File: src/rtl/lap_stopwatch.sv
// BCD tenth-second stopwatch with prescaler, circular lap buffer and frozen-lap display.
// Define LAP_RECALL_EN to add the S3 button that browses stored laps while stopped.
module lap_stopwatch #(
  parameter int DIGITS    = 3,
  parameter int TICK_DIV  = 5000000,
  parameter int LAP_DEPTH = 4
) (
  input  logic                           clk,
  input  logic                           reset,
  input  logic                           S1,
  input  logic                           S2,
`ifdef LAP_RECALL_EN
  input  logic                           S3,
`endif
  output logic [7*DIGITS-1:0]            hex,
  output logic                           running,
  output logic [$clog2(LAP_DEPTH+1)-1:0] lap_count,
  output logic                           overflow
);

  localparam int CW    = $clog2(LAP_DEPTH + 1);
  localparam int PW    = (LAP_DEPTH > 1) ? $clog2(LAP_DEPTH) : 1;
  localparam int PRE_W = $clog2(TICK_DIV);
  localparam int BW    = 4 * DIGITS;

  typedef enum logic [1:0] {IDLE, RUN, STOP, LAP} state_t;

  state_t           state, state_nxt;
  logic             s1_q, s2_q, s1_rise, s2_rise;
  logic             counting, tick, capture, clear;
  logic [PRE_W-1:0] pre;
  logic [BW-1:0]    count, count_inc, disp;
  logic             wrap;
  logic [BW-1:0]    laps [LAP_DEPTH];
  logic [PW-1:0]    wr_ptr, newest;

  assign s1_rise  = S1 & ~s1_q;
  assign s2_rise  = S2 & ~s2_q;
  assign counting = (state == RUN) || (state == LAP);
  assign tick     = counting && (pre == PRE_W'(TICK_DIV - 1));
  assign running  = counting;
  assign newest   = (wr_ptr == '0) ? PW'(LAP_DEPTH - 1) : wr_ptr - 1'b1;

  // S1 is tested first everywhere so a simultaneous S2 edge is dropped.
  always_comb begin
    state_nxt = state;
    capture   = 1'b0;
    clear     = 1'b0;
    case (state)
      IDLE: if (s1_rise) state_nxt = RUN;
      RUN: begin
        if (s1_rise) state_nxt = STOP;
        else if (s2_rise) begin
          state_nxt = LAP;
          capture   = 1'b1;
        end
      end
      LAP: begin
        if (s1_rise) state_nxt = STOP;
        else if (s2_rise) state_nxt = RUN;
      end
      STOP: begin
        if (s1_rise) state_nxt = RUN;
        else if (s2_rise) begin
          state_nxt = IDLE;
          clear     = 1'b1;
        end
      end
      default: state_nxt = IDLE;
    endcase
  end

  always_comb begin
    logic carry;
    count_inc = count;
    carry     = 1'b1;
    for (int i = 0; i < DIGITS; i++) begin
      if (carry) begin
        if (count[4*i +: 4] == 4'd9) count_inc[4*i +: 4] = 4'd0;
        else begin
          count_inc[4*i +: 4] = count[4*i +: 4] + 4'd1;
          carry               = 1'b0;
        end
      end
    end
    wrap = carry;
  end

  always_ff @(posedge clk) begin
    if (reset) begin
      state     <= IDLE;
      s1_q      <= 1'b0;
      s2_q      <= 1'b0;
      pre       <= '0;
      count     <= '0;
      overflow  <= 1'b0;
      wr_ptr    <= '0;
      lap_count <= '0;
      for (int i = 0; i < LAP_DEPTH; i++) laps[i] <= '0;
    end else begin
      state <= state_nxt;
      s1_q  <= S1;
      s2_q  <= S2;
      if (clear) begin
        pre       <= '0;
        count     <= '0;
        overflow  <= 1'b0;
        wr_ptr    <= '0;
        lap_count <= '0;
        for (int i = 0; i < LAP_DEPTH; i++) laps[i] <= '0;
      end else begin
        if (counting) pre <= tick ? '0 : pre + 1'b1;
        else if (state == IDLE) pre <= '0;
        if (tick) begin
          count <= count_inc;
          if (wrap) overflow <= 1'b1;
        end
        // The lap stores the pre-increment value even when a tick lands on the same edge.
        if (capture) begin
          laps[wr_ptr] <= count;
          wr_ptr       <= (wr_ptr == PW'(LAP_DEPTH - 1)) ? '0 : wr_ptr + 1'b1;
          if (lap_count != CW'(LAP_DEPTH)) lap_count <= lap_count + 1'b1;
        end
      end
    end
  end

`ifdef LAP_RECALL_EN
  logic          s3_q, s3_rise;
  logic [CW-1:0] rd_idx;
  logic [PW-1:0] rd_sel;
  int            sel;

  assign s3_rise = S3 & ~s3_q;

  // rd_idx 0 means live; 1..lap_count walks from the newest lap to the oldest.
  always_ff @(posedge clk) begin
    if (reset) begin
      s3_q   <= 1'b0;
      rd_idx <= '0;
    end else begin
      s3_q <= S3;
      if (state_nxt != state) rd_idx <= '0;
      else if ((state == STOP) && s3_rise && (lap_count != '0))
        rd_idx <= (rd_idx == lap_count) ? '0 : rd_idx + 1'b1;
    end
  end

  always_comb begin
    sel = int'(wr_ptr) - int'(rd_idx);
    if (sel < 0) sel = sel + LAP_DEPTH;
    rd_sel = PW'(sel);
  end

  always_comb begin
    disp = count;
    if (state == LAP) disp = laps[newest];
    else if ((state == STOP) && (rd_idx != '0)) disp = laps[rd_sel];
  end
`else
  always_comb begin
    disp = count;
    if (state == LAP) disp = laps[newest];
  end
`endif

  function automatic logic [6:0] seg7(input logic [3:0] d);
    case (d)
      4'd0:    seg7 = 7'b1000000;
      4'd1:    seg7 = 7'b1111001;
      4'd2:    seg7 = 7'b0100100;
      4'd3:    seg7 = 7'b0110000;
      4'd4:    seg7 = 7'b0011001;
      4'd5:    seg7 = 7'b0010010;
      4'd6:    seg7 = 7'b0000010;
      4'd7:    seg7 = 7'b1111000;
      4'd8:    seg7 = 7'b0000000;
      4'd9:    seg7 = 7'b0010000;
      default: seg7 = 7'b1111111;
    endcase
  endfunction

  always_comb begin
    hex = '1;
    for (int i = 0; i < DIGITS; i++) hex[7*i +: 7] = seg7(disp[4*i +: 4]);
  end

endmodule

File: config.mk
export PLATFORM = asap7
export DESIGN_NAME = lap_stopwatch
export DESIGN_NICKNAME = d
export VERILOG_FILES = /design/src/rtl/lap_stopwatch.sv
export SDC_FILE = /design/constraint.sdc
export NUM_CORES = 1
export LEC_CHECK = 0
export BUFFER_PORTS_ARGS = -buffer_cell BUFx2_ASAP7_75t_R
export CAP_MARGIN = 15
export CORE_ASPECT_RATIO = 0.75
export CORE_MARGIN = 2
export CORE_UTILIZATION = 45
export CORNER = TC
export CTS_BUF_LIST = BUFx4_ASAP7_75t_R BUFx8_ASAP7_75t_R
export CTS_CLUSTER_SIZE = 10
export DETAILED_ROUTE_END_ITERATION = 8
export SYNTH_ARGS = -nofsm -noshare
export SYNTH_HDL_FRONTEND = slang
export SYNTH_SLANG_ARGS = --single-unit
File: constraint.sdc
# times in ps, capacitances in fF
create_clock -name clk -period 458 [get_ports clk]
set_input_delay 68.7 -clock clk [delete_from_list [all_inputs] [get_ports clk]]
set_output_delay 68.7 -clock clk [all_outputs]
set_load 2 [all_outputs]
==> results of run 1 <==
## registers in the layout, indices dropped and copies added (netlist names)
register	count
count	12
lap_count	3
laps	48
s2_q	1
state	2
overflow	1
s1_q	1
pre	23
wr_ptr	2
## power by group through the flow
stage,Clock (mW),Combinational (mW),Sequential [mW]
2_1_floorplan,0,0.0401,0.251
3_3_place_gp,0,0.0460,0.252
3_5_place_dp,0,0.0463,0.252
4_1_cts,0.135,0.0464,0.241
5_1_grt,0.142,0.0497,0.241
6_report,0.132,0.0474,0.241
## final timing paths
path	from	end	slack (ps)	cells past startpoint
max	wr_ptr[0]	hex[3]	19	7
min	S1	s1_q	20	2
min reg2reg	laps[3][5]	laps[3][5]	51	1
max reg2reg	state[0]	laps[3][6]	62	7
## area by class of cell
type / instances / area (um2)
tap: 86 / 2.508
inverter: 57 / 2.537
sequential: 93 / 27.12
fill: 926 / 94.42
multi-input combinational: 455 / 52.82
timing repair buffer: 48 / 3.835
clock inverter: 6 / 0.7873
clock buffer: 9 / 0.9185
## what timing repair did
item	4_1_cts	5_1_grt
resized for setup	0	7
setup endpoints to repair	0	12
hold endpoints to repair	0	0
setup buffers	0	2
## Yosys cell counts (all sizes together)
master   n
NAND3    3
OR4     16
OR2     13
AND2    48
XNOR2    5
AO32     2
AO22     4
AO221    4
INV     57
OA21    19
AND4    15
AO21    38
OAI21   27
AND3    45
OR5      5
XOR2     1
AOI211  18
NOR3     5
OAI22   12
OA31    13
DFFHQN  93
AOI21   12
AO211   19
NAND2   39
BUF     55
OR3     43
AND5    10
OA211   10
NOR2    16
AOI221   4
AO31     9
## logic make-up after synthesis
logic type                after synthesis
and+or+nand+nor                       258
AOI/OAI and AO/OA                     191
buffers and inverters                 112
DFF                                    93
xor gates and xnor gates                6
## layer usage
metal	global-route usage (%)	vias up	share of wire (%)
M7	0	-	0
M6	0	0	0
M5	1.371	0	1.8
M4	2.066	34	9.4
M3	12.91	366	47
M2	16.60	3352	42
M1	-	2377	-
==> flow_metrics.env, run 1 <==
export IMPL_grt_setup_unrepaired="no"
export IMPL_final_common_cell="DFFHQNx1"
export IMPL_endpoint_kind="primary output"
export IMPL_row_count=43
export IMPL_layout_common_cells="DFFHQNx1, INVx1, AND2x2, AND3x1, OR3x1"
export IMPL_total_power_uw=421.4
export IMPL_worstPathCellList="BUFx3 > AND2x2 > AO211x2 > AO31x2 > NOR3x1 > OR4x1 > BUFx2"
export IMPL_finalSetupTns_ps=0
export IMPL_holdWs_ps=20.44
export IMPL_powerDensity_nw_per_um2=4654
export IMPL_cp_arrival_ps=370
export IMPL_pwr_share_comb_pct=11.3
export IMPL_min_period_ps=439.1
export IMPL_drtPass1Iterations=4
export IMPL_yosys_top_cells_area="DFFHQNx1, AO211x2, AND2x2, AND3x1, OR3x1"
export IMPL_pwr_share_seq_pct=57.3
export IMPL_clk_latency_ps=70
export IMPL_tightest_slew_ps=183.3
export IMPL_grt_pass1_vias=5538
export IMPL_synth_seq_area_share_pct=31.29
export IMPL_required_ps=389
export IMPL_numCtsBuffers=9
export IMPL_core_area_um2=184.9
export IMPL_slew_headroom_pct=42.71
export IMPL_worstPathMaxFanout=22
export IMPL_num_io_pins=30
export IMPL_ir_worst_vdd_uv=2133
export IMPL_grt_use_total_pct=6.793
export IMPL_max_cap_viol_count=0
export IMPL_worst_slack_ps=18.91
export IMPL_slowest_delay_ps=69
export IMPL_synth_simple_gate_area_share_pct=28.10
export IMPL_grt_max_degree=27
export IMPL_drtAntennaViolNets=0
export IMPL_cpMaxStageDelayCell="DFFHQNx1"
export IMPL_grt_first_pass_wirelength_um=2877
export IMPL_pre_cts_ws_ps=80.58
export IMPL_switchingPower_uw=119.7
export IMPL_ctsHoldBuffers=0
export IMPL_layout_drive_gt1_share_pct=31.44
export IMPL_die_height_um=16.02
export IMPL_cts_tree="built"
export IMPL_drt_iter0_drc=164
export IMPL_status="finished clean"
export IMPL_power_share_clock_pct=31.4
export IMPL_crit_type="flop to primary output"
export IMPL_fin_nets=668
export IMPL_synth_comb_area_leader="compound AO/OA/AOI/OAI gates"
export IMPL_dp_cells=737
export IMPL_synth_xor_area_share_pct=1.110
export IMPL_synth_area_leader_cell="DFFHQNx1"
export IMPL_num_vias=6129
export IMPL_start_util_pct=46.86
export IMPL_clock_sinks=93
export IMPL_antenna_cells=0
export IMPL_avgRoutedWirePerCell_um=2.436
export IMPL_synth_compound_area_share_pct=31.63
export IMPL_totalWireLength_um=1837
export IMPL_slew_viol_final=0
export IMPL_die_area_um2=320.7
export IMPL_post_dp_hpwl_um=1290
export IMPL_clockBufferDepth=2
export IMPL_synth_top_area_share_pct=31.29
export IMPL_m3_length_um=860
export IMPL_yosys_warnings=1
export IMPL_dr_wl_m4_um=172
export IMPL_final_cell_area_um2=90.53
export IMPL_leakage_nw=84.85
export IMPL_syn_cell_area_um2=86.66
export IMPL_place_congestion=0.5621
export IMPL_syn_inst=660
export IMPL_drcViolationCount=0
export IMPL_root_buffer="BUFx4"
export IMPL_synth_nets=664
export IMPL_p_int_uw=301.6
export IMPL_io_buffers=29
export IMPL_synth_cell_type_count=40
export IMPL_final_core_util_pct=48.95
export IMPL_ys_ff_latch=93
export IMPL_fp_dieW_um=20.02
export IMPL_start_kind="flop"
export IMPL_h_tree_depth=3
export IMPL_grt_overflow=0
export IMPL_finalHoldViolCount=0
export IMPL_p_sw_share_pct=28.40
export IMPL_critPathBufInv=2
export IMPL_avgViaCountPerCell=8.129
export IMPL_placed_area_um2=88.49
export IMPL_fmaxAchievable_mhz=2277
export IMPL_path_delay_family="simple AND/OR/NAND/NOR gates"
export IMPL_syn_area_per_cell_um2=0.1313
export IMPL_synth_adder_area_share_pct=0
export IMPL_post_route_period_util_pct=95.87
export IMPL_setup_viol=0
export IMPL_hp_class="input port to flop"
export IMPL_layoutNonFillerInstCount=754
export IMPL_path_clk_slew_ps=31
export IMPL_skew_ps=6.230
export IMPL_area_delta_synth_final_pct=4.458
export IMPL_m2Wirelength_um=771
(Power assumes the default switching activity.)
==> inputs of run 2 (changes only) <==
- BUFFER_PORTS_ARGS: -buffer_cell BUFx2_ASAP7_75t_R -> default
- CORE_ASPECT_RATIO: 0.75 -> default
- DONT_BUFFER_PORTS: default -> 1
- PLACE_DENSITY_LB_ADDON: default -> 0.15
==> run 2 against run 1 <==
Compared with the run above:
- clock power rose by 5%
- maximum frequency decreased by 0.39%
- flip-flop and latch count is the same
- worst hold slack worse by 3.4 ps
- final cell count decreased by 2.9%
- non-clock buffer count down 37
==> flow_metrics.env, run 2 (same netlist as run 1, synthesis figures left out) <==
export IMPL_status="finished clean"
export IMPL_finalHoldViolCount=0
export IMPL_startpoint="wr_ptr[0]"
export IMPL_grt_overflow=0
export IMPL_post_route_period_util_pct=96.24
export IMPL_fillers=925
export IMPL_fin_nets=631
export IMPL_clock_sinks=93
export IMPL_layout_drive_gt1_share_pct=27.37
export IMPL_final_common_cell="DFFHQNx1"
export IMPL_io_buffers=0
export IMPL_holdWs_ps=17.00
export IMPL_powerDensity_nw_per_um2=4782
export IMPL_regToRegSetupSlack_ps=74
export IMPL_largest_reg_flops=48
export IMPL_min_period_ps=440.8
export IMPL_drtAntennaViolNets=0
export IMPL_ir_worst_vdd_uv=1754
export IMPL_fmaxAchievable_mhz=2269
export IMPL_final_core_util_pct=47.35
export IMPL_final_seq_area_um2=27.12
export IMPL_m2Wirelength_um=725
export IMPL_hold_start="S1"
export IMPL_grt_first_pass_wirelength_um=2676
export IMPL_cp_arrival_ps=372
export IMPL_cts_tree="built"
export IMPL_die_area_um2=319.6
export IMPL_numCtsBuffers=9
export IMPL_postCtsSetupBuffers=0
export IMPL_clockBufferDepth=2
export IMPL_h_tree_depth=3
export IMPL_grt_use_total_pct=6.353
export IMPL_post_dp_hpwl_um=1203
export IMPL_leakage_nw=79.71
export IMPL_num_vias=5837
export IMPL_slew_headroom_pct=44.49
export IMPL_tightest_slew_ps=177.6
export IMPL_worstPathMaxFanout=37
export IMPL_avgRoutedWirePerCell_um=2.337
export IMPL_drt_iter0_drc=95
export IMPL_hp_class="input port to flop"
export IMPL_drcViolationCount=0
export IMPL_reg_top3="laps: 48 flops, pre: 23 flops, count: 12 flops"
export IMPL_totalWireLength_um=1711
export IMPL_m3_length_um=852
export IMPL_avgViaCountPerCell=7.974
export IMPL_row_count=50
export IMPL_core_area_um2=186.6
export IMPL_required_ps=389
export IMPL_crit_type="flop to primary output"
export IMPL_multi_input_area_um2=52.75
export IMPL_fp_dieW_um=17.88
export IMPL_num_io_pins=30
export IMPL_drtPass1Iterations=4
export IMPL_skew_ps=5.157
export IMPL_die_height_um=17.88
export IMPL_max_cap_viol_count=0
export IMPL_clk_latency_ps=68
export IMPL_finalSetupTns_ps=0
export IMPL_area_delta_synth_final_pct=1.968
export IMPL_grt_setup_unrepaired="no"
export IMPL_layout_common_cells="DFFHQNx1, INVx1, AND2x2, AND3x1, OR3x1"
export IMPL_path_clk_slew_ps=31
export IMPL_grt_max_degree=38
export IMPL_root_buffer="BUFx4"
export IMPL_start_kind="flop"
export IMPL_antenna_cells=0
export IMPL_start_util_pct=46.44
export IMPL_dr_wl_m4_um=108
export IMPL_place_congestion=0.5264
export IMPL_endpoint_kind="primary output"
export IMPL_r2r_start="state[0]"
export IMPL_grt_pass1_vias=5288
export IMPL_regMostFlops="laps"
export IMPL_setup_viol=0
export IMPL_slew_viol_final=0
## run 2: cell types whose count changed in the layout (fill, tap and decap cells not counted), sizes merged
| cell | change |
|---|---|
| BUF | -37 |
| CKINVDC | +1 |
## run 2: routing by layer
layer  vias up  share of wire, %  track usage [%]
M7           -                 0                0
M6           0                 0                0
M5           0               1.4            1.487
M4          21               6.3            1.312
M3         255                50            13.17
M2        3257                42            14.65
M1        2304                 -                -
## run 2: final timing paths
kind                  to  depth (start not counted)
max              hex[17]                          6
min                 s1_q                          2
max reg2reg   laps[3][1]                          6
min reg2reg  laps[3][11]                          1
## run 2: power by group
group | total, mW | switching (mW) | internal (mW)
sequential | 0.241 | 0.00152 | 0.240
combinational | 0.0422 | 0.0267 | 0.0155
clock | 0.139 | 0.0942 | 0.0448
## run 2: metrics by stage
| step | setup slack [ps] | instances | total power [mW] | instance area (um2) |
|---|---|---|---|---|
| floorplan | 113.4 | 660 | 0.2913 | 86.66 |
| global placement | 82.94 | 714 | 0.2936 | 86.14 |
| detailed placement | 80.65 | 714 | 0.2942 | 86.14 |
| CTS | 1.338 | 732 | 0.4245 | 88.31 |
| global route | 2.373 | 732 | 0.4332 | 88.37 |
| finish | 17.20 | 732 | 0.4225 | 88.37 |
## run 2: timing repair
item / 4_1_cts / 5_1_grt
endpoints found under the setup margin: 0 / 10
hold endpoints to repair: 2 / 0
gates resized for setup: 0 / 3
hold buffers: 2 / 0
## run 2: worst max-delay path: stages, from the launching register on
cell and delay [ps]:
DFFHQNx1 65, BUFx4 59, NAND2x1 14, OA211x2 39, AO221x1 52, XNOR2x2 41
AO211x2 31
## run 2: area by class of cell
class	count	share of cell area, %
tap	100	3.300
inverter	57	2.871
multi-input combinational	455	59.69
clock buffer	9	1.039
sequential	93	30.69
timing repair buffer	11	1.155
clock inverter	7	1.254
==> inputs of run 3 (changes only) <==
- CORE_UTILIZATION: 45 -> 40
==> run 3 against run 2 <==
Compared with the run above:
- worst hold slack gained 1.7 ps
- flip-flop and latch count unchanged
- first-iteration DRC count increased by 59%
- clock-buffer cell count grew 1
- maximum frequency is 1.1% lower
- register-to-register slack improved by 6 ps
- combinational power is 0.9% higher
- clock power hardly changed
- highest routed layer unchanged
==> flow_metrics.env, run 3 (same netlist as run 1, synthesis figures left out) <==
export IMPL_status="finished clean"
export IMPL_reg_top3="laps: 48 flops, pre: 23 flops, count: 12 flops"
export IMPL_cts_tree="built"
export IMPL_grt_first_pass_wirelength_um=2750
export IMPL_grt_max_degree=38
export IMPL_num_vias=5879
export IMPL_avgRoutedWirePerCell_um=2.356
export IMPL_num_io_pins=30
export IMPL_regMostFlops="laps"
export IMPL_slew_headroom_pct=50.63
export IMPL_totalWireLength_um=1746
export IMPL_ir_worst_vdd_uv=1573
export IMPL_start_kind="flop"
export IMPL_h_tree_depth=3
export IMPL_clk_latency_ps=67
export IMPL_use_m3_pct=12.19
export IMPL_drtPass1Iterations=4
export IMPL_endpoint_kind="primary output"
export IMPL_fmaxAchievable_mhz=2243
export IMPL_whs_path_depth=2
export IMPL_max_cap_viol_count=0
export IMPL_place_congestion=0.5481
export IMPL_numCtsBuffers=9
export IMPL_die_height_um=18.72
export IMPL_grt_overflow=0
export IMPL_fin_nets=634
export IMPL_cp_arrival_ps=377
export IMPL_start_util_pct=41.38
export IMPL_grt_setup_unrepaired="no"
export IMPL_leakage_nw=80.40
export IMPL_ff2ff_path_depth=6
export IMPL_required_ps=389
export IMPL_fp_dieW_um=18.72
export IMPL_powerDensity_nw_per_um2=4755
export IMPL_final_common_cell="DFFHQNx1"
export IMPL_finalHoldViolCount=0
export IMPL_setup_viol=0
export IMPL_die_area_um2=350.4
export IMPL_final_cell_area_um2=88.41
export IMPL_finalSetupTns_ps=0
export IMPL_hold_start="S2"
export IMPL_row_count=53
export IMPL_layout_common_cells="DFFHQNx1, INVx1, AND2x2, AND3x1, OR3x1"
export IMPL_area_delta_synth_final_pct=2.018
export IMPL_largest_reg_flops=48
export IMPL_min_period_ps=445.8
export IMPL_crit_type="flop to primary output"
export IMPL_slowest_delay_ps=58
export IMPL_slew_viol_final=0
export IMPL_rr_endpoint="laps[3][4]"
export IMPL_fillers=1024
export IMPL_grt_use_total_pct=6.027
export IMPL_root_buffer="BUFx4"
export IMPL_cpMaxStageDelayCell="DFFHQNx1"
export IMPL_layout_drive_gt1_share_pct=27.72
export IMPL_core_area_um2=209.4
export IMPL_tightest_slew_ps=158.0
export IMPL_grt_util_m2_pct=14.34
export IMPL_post_dp_hpwl_um=1258
export IMPL_worstPathMaxFanout=25
export IMPL_r2r_start="state[0]"
export IMPL_drcViolationCount=0
export IMPL_postCtsSetupBuffers=0
export IMPL_busiest_layer="M2"
export IMPL_avgViaCountPerCell=7.934
export IMPL_regToRegSetupSlack_ps=80
export IMPL_path_clk_slew_ps=30
export IMPL_hp_class="input port to flop"
export IMPL_antenna_cells=0
export IMPL_holdPathEnd="s2_q"
export IMPL_skew_ps=5.722
export IMPL_grt_pass1_vias=5438
export IMPL_post_route_period_util_pct=97.35
export IMPL_placed_area_um2=86.63
export IMPL_grt_m4_usage_pct=1.583
export IMPL_drtAntennaViolNets=0
export IMPL_clock_sinks=93
export IMPL_worstPathCellList="BUFx3 > NOR3x1 > OA211x2 > AO221x1 > XNOR2x2 > AO211x2"
export IMPL_drt_iter0_drc=151
export IMPL_io_buffers=0
export IMPL_clockBufferDepth=2
[run 3: timing repair]
action | 4_1_cts | 5_1_grt
hold endpoints to repair | 2 | 0
resized for setup | 1 | 0
setup endpoints to repair | 2 | 0
hold buffers | 2 | 0
[run 3: per-stage QoR]
step / setup WS, ps / hold WS, ps / cells / total power, mW / util, %
floorplan: 113.4 / 49.91 / 660 / 0.2913 / -
global placement: 77.27 / 51.90 / 723 / 0.2940 / 41.37
detailed placement: 75.70 / 52.39 / 723 / 0.2945 / 41.37
CTS: 11.84 / 16.31 / 741 / 0.4226 / 42.22
global route: 0.8243 / 13.26 / 741 / 0.4315 / 42.22
finish: 12.15 / 18.67 / 741 / 0.4204 / 42.22
[run 3: how the worst max path moves through the flow]
stage,cells past startpoint,slack (ps),startpoint,to
finish,6,12,wr_ptr[1],hex[17]
detailed placement,5,76,state[1],hex[10]
global placement,5,77,state[1],hex[3]
floorplan,7,113,wr_ptr[0],hex[10]
global route,6,0.8,state[1],hex[10]
CTS,6,12,wr_ptr[1],hex[17]
[run 3: per-layer routing]
metal	wire length, um	up-vias
M3	840	224
M2	773	3330
M7	0	-
M6	0	0
M5	25	0
M4	106	15
M1	-	2310
[run 3: cell type report]
class                           instances  area (um2)  share of cell area (%)
Clock buffer                           10       1.021                   1.154
Clock inverter                          6      0.5832                  0.6596
Inverter                               57       2.537                   2.869
Sequential cell                        93       27.12                   30.67
Tap cell                              106       3.091                   3.496
Multi-Input combinational cell        455       52.75                   59.66
Timing Repair Buffer                   14       1.312                   1.484
[run 3: worst max-delay path, delay by kind of cell (launching register included)]
family	cells	cell delay, ps
compound gates	3	125
xor+xnor	1	41
buf+inv	1	52
flops	1	58
simple gates	1	30
[run 3: power breakdown]
part           internal, mW  leakage (nW)  switching [mW]
Combinational        0.0158          58.1          0.0267
Sequential            0.240          20.4         0.00153
Clock                0.0470          1.91          0.0894
Total                 0.303          80.4           0.118
